==> src/rtl/serial_adder_pkg.sv <==
// Shared types and constants for the bit-serial adder family.
// State encodings are plain 2-bit constants so legacy code can compare against them directly.
package serial_adder_pkg;

    typedef enum logic [1:0] {
        IDLE = 2'd0,
        RUN  = 2'd1,
        DONE = 2'd2
    } state_e;

    localparam logic [1:0] ST_IDLE = 2'd0;
    localparam logic [1:0] ST_RUN  = 2'd1;
    localparam logic [1:0] ST_DONE = 2'd2;

    localparam int DEFAULT_WIDTH = 4;

endpackage

==> src/rtl/serial_adder_full_adder_bit.sv <==
// One-bit combinational full adder, shared by the serial adder and subtractor variants.
module full_adder_bit (
    input  logic a,
    input  logic b,
    input  logic ci,
    output logic s,
    output logic co
);

    assign s  = a ^ b ^ ci;
    assign co = (a & b) | (a & ci) | (b & ci);

endmodule

==> src/rtl/serial_adder.sv <==
// Bit-serial WIDTH-bit adder: operands captured on start, summed LSB-first through
// one carry flip-flop, {carry,sum} registered on the last bit with a one-cycle valid.
module serial_adder
    import serial_adder_pkg::*;
#(
    parameter int WIDTH = DEFAULT_WIDTH
) (
    input  logic             clk,
    input  logic             rst_n,
    input  logic             start,
    input  logic [WIDTH-1:0] a,
    input  logic [WIDTH-1:0] b,
    input  logic             cin,
    output logic             busy,
    output logic             valid,
    output logic [WIDTH-1:0] sum,
    output logic             carry
);

    localparam int CNT_W = (WIDTH > 1) ? $clog2(WIDTH) : 1;
    localparam logic [CNT_W-1:0] CNT_LAST = CNT_W'(WIDTH - 1);

    logic [1:0]       state_q,  state_d;
    logic [WIDTH-1:0] a_sr_q,   a_sr_d;
    logic [WIDTH-1:0] b_sr_q,   b_sr_d;
    logic [WIDTH-1:0] sum_sr_q, sum_sr_d;
    logic             c_q,      c_d;
    logic [CNT_W-1:0] cnt_q,    cnt_d;
    logic [WIDTH-1:0] sum_q,    sum_d;
    logic             carry_q,  carry_d;

    logic             fa_s;
    logic             fa_co;
    logic [WIDTH-1:0] sum_shifted;

    full_adder_bit u_fa (
        .a  (a_sr_q[0]),
        .b  (b_sr_q[0]),
        .ci (c_q),
        .s  (fa_s),
        .co (fa_co)
    );

    // New bit enters at the MSB so after WIDTH shifts the LSB-first stream is in order.
    assign sum_shifted = {fa_s, sum_sr_q[WIDTH-1:1]};

    always_comb begin
        state_d  = state_q;
        a_sr_d   = a_sr_q;
        b_sr_d   = b_sr_q;
        sum_sr_d = sum_sr_q;
        c_d      = c_q;
        cnt_d    = cnt_q;
        sum_d    = sum_q;
        carry_d  = carry_q;

        case (state_q)
            ST_IDLE: begin
                if (start) begin
                    a_sr_d  = a;
                    b_sr_d  = b;
                    c_d     = cin;
                    cnt_d   = '0;
                    state_d = ST_RUN;
                end
            end
            ST_RUN: begin
                a_sr_d   = a_sr_q >> 1;
                b_sr_d   = b_sr_q >> 1;
                sum_sr_d = sum_shifted;
                c_d      = fa_co;
                cnt_d    = cnt_q + 1'b1;
                if (cnt_q == CNT_LAST) begin
                    sum_d   = sum_shifted;
                    carry_d = fa_co;
                    state_d = ST_DONE;
                end
            end
            ST_DONE: begin
                state_d = ST_IDLE;
            end
            default: begin
                state_d = ST_IDLE;
            end
        endcase
    end

    always_ff @(posedge clk or negedge rst_n) begin
        if (!rst_n) begin
            state_q  <= ST_IDLE;
            a_sr_q   <= '0;
            b_sr_q   <= '0;
            sum_sr_q <= '0;
            c_q      <= 1'b0;
            cnt_q    <= '0;
            sum_q    <= '0;
            carry_q  <= 1'b0;
        end else begin
            state_q  <= state_d;
            a_sr_q   <= a_sr_d;
            b_sr_q   <= b_sr_d;
            sum_sr_q <= sum_sr_d;
            c_q      <= c_d;
            cnt_q    <= cnt_d;
            sum_q    <= sum_d;
            carry_q  <= carry_d;
        end
    end

    assign busy  = (state_q != ST_IDLE);
    assign valid = (state_q == ST_DONE);
    assign sum   = sum_q;
    assign carry = carry_q;

endmodule

==> config.mk <==
export PLATFORM = ihp-sg13g2
export DESIGN_NAME = serial_adder
export DESIGN_NICKNAME = d
export VERILOG_FILES = /design/src/rtl/serial_adder_pkg.sv /design/src/rtl/serial_adder_full_adder_bit.sv /design/src/rtl/serial_adder.sv
export SDC_FILE = /design/constraint.sdc
export NUM_CORES = 1
export LEC_CHECK = 0
export BUFFER_PORTS_ARGS = -buffer_cell sg13g2_buf_2
export CORE_MARGIN = 20
export CORE_UTILIZATION = 45
export DETAILED_ROUTE_END_ITERATION = 8
export PLACE_DENSITY = 0.68
export SYNTH_ARGS = -nofsm -noshare
export SYNTH_HDL_FRONTEND = slang
export SYNTH_SLANG_ARGS = --single-unit
==> constraint.sdc <==
create_clock -name clk -period 1 [get_ports clk]
set_input_delay 0.2 -clock clk [delete_from_list [all_inputs] [get_ports clk]]
set_output_delay 0.2 -clock clk [all_outputs]
set_load 0.05 [all_outputs]
==> out/results.txt, run 1 <==
Worst-case clock buffer depth = 2
R2R Path End = sum[2]
DP HPWL = 2290 um
Power Dens Cells = 1560 nW/um^2
Worst VDD drop = 8.46 mV
Global-route wire length before repair = 4990 um
Max-capacitance violation count = 0
PortBufs = 18
Tapcell count = 0
Leak pwr = 102 nW
Vias = 730
Initial antenna violation count = 0
Worst R2R Start = state_q[0]
Worst slew margin = 93.7%
Clock H-tree levels = 2
Metal3 usage = 7.52%
Die W = 102 um
CP max-delay cell = dfrbpq_2
Diodes inserted = 0
Clock sink total = 21
Most common cell after layout, fill and taps aside = buf_2
Tcrit/Tclk final = 94.6%
Max-fanout violation count = 0
Global Route Metal2 Usage = 10.7%
GRT busiest layer = Metal2
Core area = 3510 um^2
Status = finished clean
Worst hold path startpoint = a[3]
Cell variety after synth = 18
Grt ovf = 0
Max-slew violations = 0
Synth top area share = 59.3%
Crit-path max cell delay = 0.21 ns
Worst Tran Pin Value = 0.158 ns
Period minus WS final = 0.946 ns
Synth Net Count = 98
Die area = 10400 um^2
WS Path Type = flip-flop to output pin
Residual DRC count = 0
Proportion of layout cells with a drive suffix above 1 = 26.7%
Yosys top cell by area = dfrbpq_1
Root Driver = buf_2
Clock Skews = 0.0125 ns
Worst R2R Setup Slack = 0.15 ns
Starting DRC count in detailed routing = 27
Area of the mapped netlist = 1730 um^2
Routing usage on Metal4 = 0%
Utilization after layout = 57.9%
DRT antenna net count = 0
Hold Path End = a_sr_q[3]
Final Net Count = 131
Most Frequent Cell on Critical Path = buf_4
# IOs = 19
All-Layer GR Usage = 4.45%
Worst hold path type = input port to flip-flop
Drt pass-1 iters = 2
Layout area overhead = 17.2%
Final hold viol count = 0
CTS Buf Count = 5
CP Data Required Time = 0.80 ns
Worst R2R Path Depth = 3
F_max = 1.06 GHz
Worst-Skew Late Latency = 0.21 ns
Crit end category = output pin
GPL Wtd Cong = 0.502
Drt via density = 6.08
Hold Crit Depth = 3
Synth Area per Inst = 20.2 um^2
Chip height = 102 um
CP cell instances = buf_4 -> nor2b_2 -> buf_4
Largest net degree at the start of global routing = 9
CTS Hold Bufs = 0
Number of synthesized register bits = 21
CP max FO = 7
Vias in the first global route = 802
Syn. warnings = 1
WP data arrival = 0.75 ns
CTS tree = done
Fill cells = 193
Post-synthesis sequential area ratio = 59.3%
Main area contributors after synthesis = dfrbpq_1, mux2_1, o21ai_1
Crit start category = flip-flop
Clock slew at reported path FFs = 0.06 ns
Commonest cells after routing, fill and taps aside = buf_2, dfrbpq_1, o21ai_1
Post-Syn Instances = 86
TNS Setup = 0 ns
Avg WL per Cell = 24.7 um
Drt total wl = 2970 um
Initial Utilization = 49.4%
Final setup violation count = 0
Row cnt = 15
==> routing by layer <==
layer / vias up / wire length (um)
Metal5: - / 0
Metal4: 0 / 5
Metal3: 2 / 1410
Metal2: 336 / 1550
Metal1: 392 / -
==> power breakdown <==
group / switching, mW / internal, mW / total (mW)
Sequential: 0.167 / 1.65 / 1.82
Combinational: 0.572 / 0.486 / 1.06
Clock: 0.181 / 0.109 / 0.290
Total: 0.920 / 2.24 / 3.16
==> flip-flops by register name, summed over array words and instances (netlist names) <==
register / flops
sum: 4
cnt_q: 2
c_q: 1
state_q: 2
sum_sr_q: 3
a_sr_q: 4
carry: 1
b_sr_q: 4
==> kinds of logic (layout without fill, tap and decap cells) <==
group | Yosys count | in the layout | synth area share, %
AND/OR/NAND/NOR | 18 | 18 | 9.94
flip-flops | 21 | 21 | 59.3
XOR/XNOR | 2 | 2 | 1.67
multiplexers | 9 | 9 | 9.42
buffers and inverters | 8 | 42 | 3.87
AO/OA/AOI/OAI | 28 | 28 | 15.8
==> final cells by class <==
type	count	area [um^2]	share of cell area (%)
Clock buffer	5	45.4	2.23
Clock inverter	3	16.3	0.804
Inverter	4	21.8	1.07
Multi-Input combinational cell	57	642	31.6
Sequential cell	21	1030	50.8
Timing Repair Buffer	30	274	13.5
==> how the worst max path moves through the flow <==
| stage | from | endpoint | cells after the start |
|---|---|---|---|
| 2_1_floorplan | state_q[1] | valid | 3 |
| 3_3_place_gp | state_q[1] | c_q | 4 |
| 3_5_place_dp | state_q[0] | sum[2] | 3 |
| 4_1_cts | state_q[0] | busy | 3 |
| 5_1_grt | state_q[1] | valid | 3 |
| 6_report | state_q[1] | valid | 3 |
==> worst max-delay path: cells and delay by family (launching register included) <==
family | cells | cell delay (ns)
flip-flops | 1 | 0.21
buffers and inverters | 2 | 0.24
AND/OR/NAND/NOR | 1 | 0.11
==> stage by stage <==
step | std cells | total power, mW | instance area [um^2] | hold WS, ns | setup WS [ns]
6_report | 120 | 3.16 | 2030 | 0.179 | 0.0538
4_1_cts | 120 | 3.17 | 2020 | 0.172 | 0.00625
3_5_place_dp | 112 | 2.87 | 1950 | 0.297 | 0.158
3_3_place_gp | 112 | 2.84 | 1950 | 0.290 | 0.162
5_1_grt | 120 | 3.36 | 2030 | 0.165 | -0.00276
2_1_floorplan | 86 | 2.59 | 1740 | 0.268 | 0.0224
==> synth_stat cells <==
master,count
mux2_1,9
xnor2_1,2
and3_1,3
o21ai_1,16
nor2b_1,2
nand3_1,2
buf_1,3
nor2_1,3
nor2b_2,2
nand2b_1,2
or2_1,1
nand2_1,2
a22oi_1,11
inv_1,4
buf_8,1
dfrbpq_1,21
nor3_1,1
a21oi_1,1
==> what timing repair did <==
item                                   CTS  global route
endpoints found under the hold margin    0             0
setup endpoints to repair                2             2
gates resized for setup                  2             5
setup buffers                            0             0
pin swaps                                0             0
Power figures use the tool's default switching activity.
==> inputs of run 2 (changes only) <==
--- a/config.mk
+++ b/config.mk
@@ -6,10 +6,10 @@
 export NUM_CORES = 1
 export LEC_CHECK = 0
 export BUFFER_PORTS_ARGS = -buffer_cell sg13g2_buf_2
+export CORE_ASPECT_RATIO = 1.2
 export CORE_MARGIN = 20
-export CORE_UTILIZATION = 45
+export CORE_UTILIZATION = 35
 export DETAILED_ROUTE_END_ITERATION = 8
-export PLACE_DENSITY = 0.68
 export SYNTH_ARGS = -nofsm -noshare
 export SYNTH_HDL_FRONTEND = slang
 export SYNTH_SLANG_ARGS = --single-unit
==> out/results.txt, run 2 (synthesis gave the netlist of run 1 again) <==
CTS tree = done
CP max FO = 7
Vias in the first global route = 778
Layout area overhead = 18.2%
Starting DRC count in detailed routing = 63
Final Instance Area = 2050 um^2
Worst VDD drop = 8.60 mV
DP HPWL = 2230 um
Die W = 104 um
F_max = 1.06 GHz
Drt via density = 6.09
WP data arrival = 0.74 ns
DP Cell Count = 111
WL Metal3 = 1330 um
CTS Buf Count = 5
Pre-CTS WS = 0.149 ns
CP Data Required Time = 0.80 ns
Crit start category = flip-flop
Tcrit/Tclk final = 94.1%
WL Metal2 = 1450 um
# IOs = 19
Leak pwr = 172 nW
Largest net degree at the start of global routing = 9
Power Dens Cells = 1570 nW/um^2
Initial antenna violation count = 0
Clock sink total = 21
Total area of sequential cells = 1030 um^2
Hold Crit Depth = 3
Drt total wl = 2820 um
Clock H-tree levels = 2
Worst-Skew Late Latency = 0.19 ns
Vias = 725
Clock Skews = 0.00331 ns
Status = finished clean
WL Metal4 = 30 um
Core area = 4580 um^2
Grt ovf = 0
Max-fanout violation count = 0
Final worst slack = 0.0590 ns
DRT antenna net count = 0
WS Path Type = flip-flop to output pin
Max-slew violations = 0
Max-capacitance violation count = 0
GPL Wtd Cong = 0.502
Placed cell area = 1940 um^2
Final Net Count = 130
Chip height = 117 um
Proportion of layout cells with a drive suffix above 1 = 24.4%
Multi-input gate area = 642 um^2
Worst hold path type = input port to flip-flop
Period minus WS final = 0.941 ns
Worst R2R Path Depth = 3
Crit end category = output pin
All-Layer GR Usage = 3.43%
Fill cells = 266
Diodes inserted = 0
Most common cell after layout, fill and taps aside = dfrbpq_1
CTS Hold Bufs = 0
Drt pass-1 iters = 4
Worst-case clock buffer depth = 2
Die area = 12200 um^2
Worst Tran Pin Value = 0.194 ns
RSZ-0062 raised after global routing = no
Commonest cells after routing, fill and taps aside = dfrbpq_1, buf_2, o21ai_1
Root Driver = buf_4
Final hold viol count = 0
Avg WL per Cell = 23.7 um
Clock slew at reported path FFs = 0.04 ns
Hold_ws = 0.184 ns
Final setup violation count = 0
Row cnt = 19
TNS Setup = 0 ns
Tapcell count = 0
Global-route wire length before repair = 4560 um
Residual DRC count = 0
Finished Layout Cells = 119
PortBufs = 18
Initial Utilization = 37.8%
Worst slew margin = 92.3%
[run 2: changes by cell type in the layout (fill, tap and decap cells not counted), sizes merged]
cell,change
buf,-1
[run 2: cell type report]
class,count,share of cell area [%]
clock buffer,5,3.54
inverter,4,1.06
timing repair buffer,29,13.1
sequential,21,50.2
multi-input combinational,57,31.3
clock inverter,3,0.796
[run 2: power by group]
group          total, mW  internal, mW  switching [mW]
logic               1.03         0.482           0.548
clock network      0.379         0.193           0.186
registers           1.82          1.65           0.168
[run 2: what timing repair did]
action / CTS / global route
endpoints found under the hold margin: 0 / 0
setup buffers: 0 / 0
cloned: 0 / 0
resized for setup: 1 / 3
endpoints found under the setup margin: 2 / 2
[run 2: metrics by stage]
step	utilization (%)	power [mW]
final	44.7	3.23
after global routing	44.7	3.41
after CTS	44.2	3.23
after detailed placement	42.3	2.85
after global placement	42.3	2.83
after floorplan	-	2.59
[run 2: final timing paths]
| kind | end | startpoint | slack (ns) |
|---|---|---|---|
| max | busy | state_q[0] | 0.06 |
| min | a_sr_q[3] | a[3] | 0.18 |
| max reg2reg | sum[1] | state_q[0] | 0.17 |
| min reg2reg | a_sr_q[3] | a_sr_q[3] | 0.30 |
| max in group asynchronous | b_sr_q[3] | rst_n | 0.52 |
| min in group asynchronous | b_sr_q[2] | rst_n | 0.22 |
[run 2: critical path: stages, from the launching register on]
cell	delay [ns]
dfrbpq_1	0.19
buf_2	0.11
or2_1	0.11
buf_2	0.13
[run 2: per-layer routing]
metal	track usage, %	share of wire (%)
Metal4	0	1.1
Metal2	8.03	52
Metal5	0	0
Metal3	5.92	47
==> inputs of run 3 (changes only) <==
--- a/config.mk
+++ b/config.mk
@@ -5,11 +5,13 @@
 export SDC_FILE = /design/constraint.sdc
 export NUM_CORES = 1
 export LEC_CHECK = 0
+export ABC_AREA = 1
 export BUFFER_PORTS_ARGS = -buffer_cell sg13g2_buf_2
 export CORE_ASPECT_RATIO = 1.2
 export CORE_MARGIN = 20
 export CORE_UTILIZATION = 35
 export DETAILED_ROUTE_END_ITERATION = 8
+export PLACE_DENSITY_LB_ADDON = 0.08
 export SYNTH_ARGS = -nofsm -noshare
 export SYNTH_HDL_FRONTEND = slang
 export SYNTH_SLANG_ARGS = --single-unit
==> out/results.txt, run 3 <==
Status = finished clean
DRT antenna net count = 0
Clock Skews = 0.00422 ns
Area of the mapped netlist = 1710 um^2
Synth top area share = 60.1%
Post-synthesis sequential area ratio = 60.1%
WL Metal2 = 1630 um
Most common cell after layout, fill and taps aside = nand2_1
Max-slew violations = 0
CTS Hold Bufs = 0
Residual DRC count = 0
CTS Buf Count = 5
Die area = 12100 um^2
Clock H-tree levels = 2
Initial antenna violation count = 0
Final setup violation count = 0
CP Data Required Time = 1.07 ns
Worst hold path type = input port to flip-flop
Grt ovf = 0
Crit end category = flip-flop
Clock slew at reported path FFs = 0.05 ns
Post-CTS setup buffers = 0
Clock sink total = 21
Vias in the first global route = 773
WL Metal3 = 1240 um
Multi-input gate area = 597 um^2
Total area of sequential cells = 1030 um^2
Row cnt = 19
Cell variety after synth = 15
Utilization after layout = 44.5%
Hold_ws = 0.181 ns
Period minus WS final = 0.876 ns
Global-route wire length before repair = 4640 um
Starting DRC count in detailed routing = 27
WP data arrival = 0.95 ns
CTS tree = done
Drt total wl = 2880 um
DP HPWL = 2210 um
Final Net Count = 145
Number of synthesized register bits = 21
Largest net degree at the start of global routing = 9
Layout area overhead = 18.2%
Ys flop type = dfrbpq_1
TNS Setup = 0 ns
Count leader, synth = nand2_1
Leak pwr = 166 nW
Main area contributors after synthesis = dfrbpq_1, nand2_1, o21ai_1
CP max FO = 6
Yosys top cell by area = dfrbpq_1
Synth Net Count = 115
Fill cells = 286
Syn. warnings = 1
Crit start category = flip-flop
Drt pass-1 iters = 4
Tapcell count = 0
# IOs = 19
Drt via density = 5.45
RSZ-0062 raised after global routing = no
Avg WL per Cell = 21.5 um
Max-fanout violation count = 0
Initial Utilization = 37.6%
PortBufs = 18
All-Layer GR Usage = 3.66%
Worst-case clock buffer depth = 2
Vias = 730
Diodes inserted = 0
Core area = 4550 um^2
F_max = 1.14 GHz
Worst-Skew Late Latency = 0.19 ns
Chip height = 117 um
WS Path Type = flip-flop to flip-flop
Worst VDD drop = 6.05 mV
Worst slew margin = 91.9%
Synth Area per Inst = 16.6 um^2
Post-Syn Instances = 103
WL Metal4 = 13 um
Post-CTS Resized = 0
Proportion of layout cells with a drive suffix above 1 = 21.6%
Max-capacitance violation count = 0
Power Dens Cells = 1660 nW/um^2
Final hold viol count = 0
Die W = 104 um
GPL Wtd Cong = 0.485
Top post-synthesis cells by count = nand2_1, dfrbpq_1, nor2_1, o21ai_1
Commonest cells after routing, fill and taps aside = nand2_1, dfrbpq_1, buf_2
Root Driver = buf_4
Worst Tran Pin Value = 0.202 ns
Tcrit/Tclk final = 87.6%
-- run 3: layer usage --
metal / share of wire (%) / global-route usage (%)
Metal4: 0.45 / 0
Metal5: 0 / 0
Metal3: 43 / 5.62
Metal2: 56 / 9.50
-- run 3: stage by stage --
step	cell area (um^2)	instances	power [mW]	setup slack, ns
detailed placement	1940	126	3.01	0.129
finish	2020	134	3.37	0.124
global placement	1940	126	3.00	0.134
floorplan	1710	103	2.66	0.232
global route	2020	134	3.58	0.0365
CTS	2020	134	3.40	0.118
-- run 3: layout make-up --
cell class / instances / share of cell area, %
Clock buffer: 5 / 3.58
Clock inverter: 3 / 0.806
Inverter: 11 / 3.23
Multi-Input combinational cell: 69 / 29.5
Timing Repair Buffer: 25 / 12.1
Sequential cell: 21 / 50.8
-- run 3: worst paths after layout --
path	start	endpoint	slack (ns)	depth (start not counted)
max	state_q[0]	b_sr_q[2]	0.12	5
min	a[3]	a_sr_q[3]	0.18	3
max reg2reg	state_q[0]	b_sr_q[2]	0.12	5
min reg2reg	a_sr_q[1]	a_sr_q[0]	0.30	2
max in group asynchronous	rst_n	state_q[0]	0.58	2
min in group asynchronous	rst_n	b_sr_q[0]	0.24	1
-- run 3: report_power, final --
group / internal [mW] / switching (mW) / total [mW]
Sequential: 1.70 / 0.145 / 1.85
Combinational: 0.415 / 0.719 / 1.13
Clock: 0.193 / 0.195 / 0.388
Total: 2.31 / 1.06 / 3.37
-- run 3: critical path, stage by stage (launching register included) --
cell and delay, ns:
dfrbpq_1 0.24, nand2_2 0.12, buf_1 0.15, buf_1 0.12
o21ai_1 0.05, a21oi_1 0.08
-- run 3: kinds of logic (layout without fill, tap and decap cells) --
family,Yosys count,after routing,synth area share (%)
muxes,3,3,3.18
xor gates and xnor gates,1,1,0.847
buffers and inverters,13,44,5.08
AOI/OAI and AO/OA,23,23,12.2
DFF,21,21,60.1
and+or+nand+nor,42,42,18.6
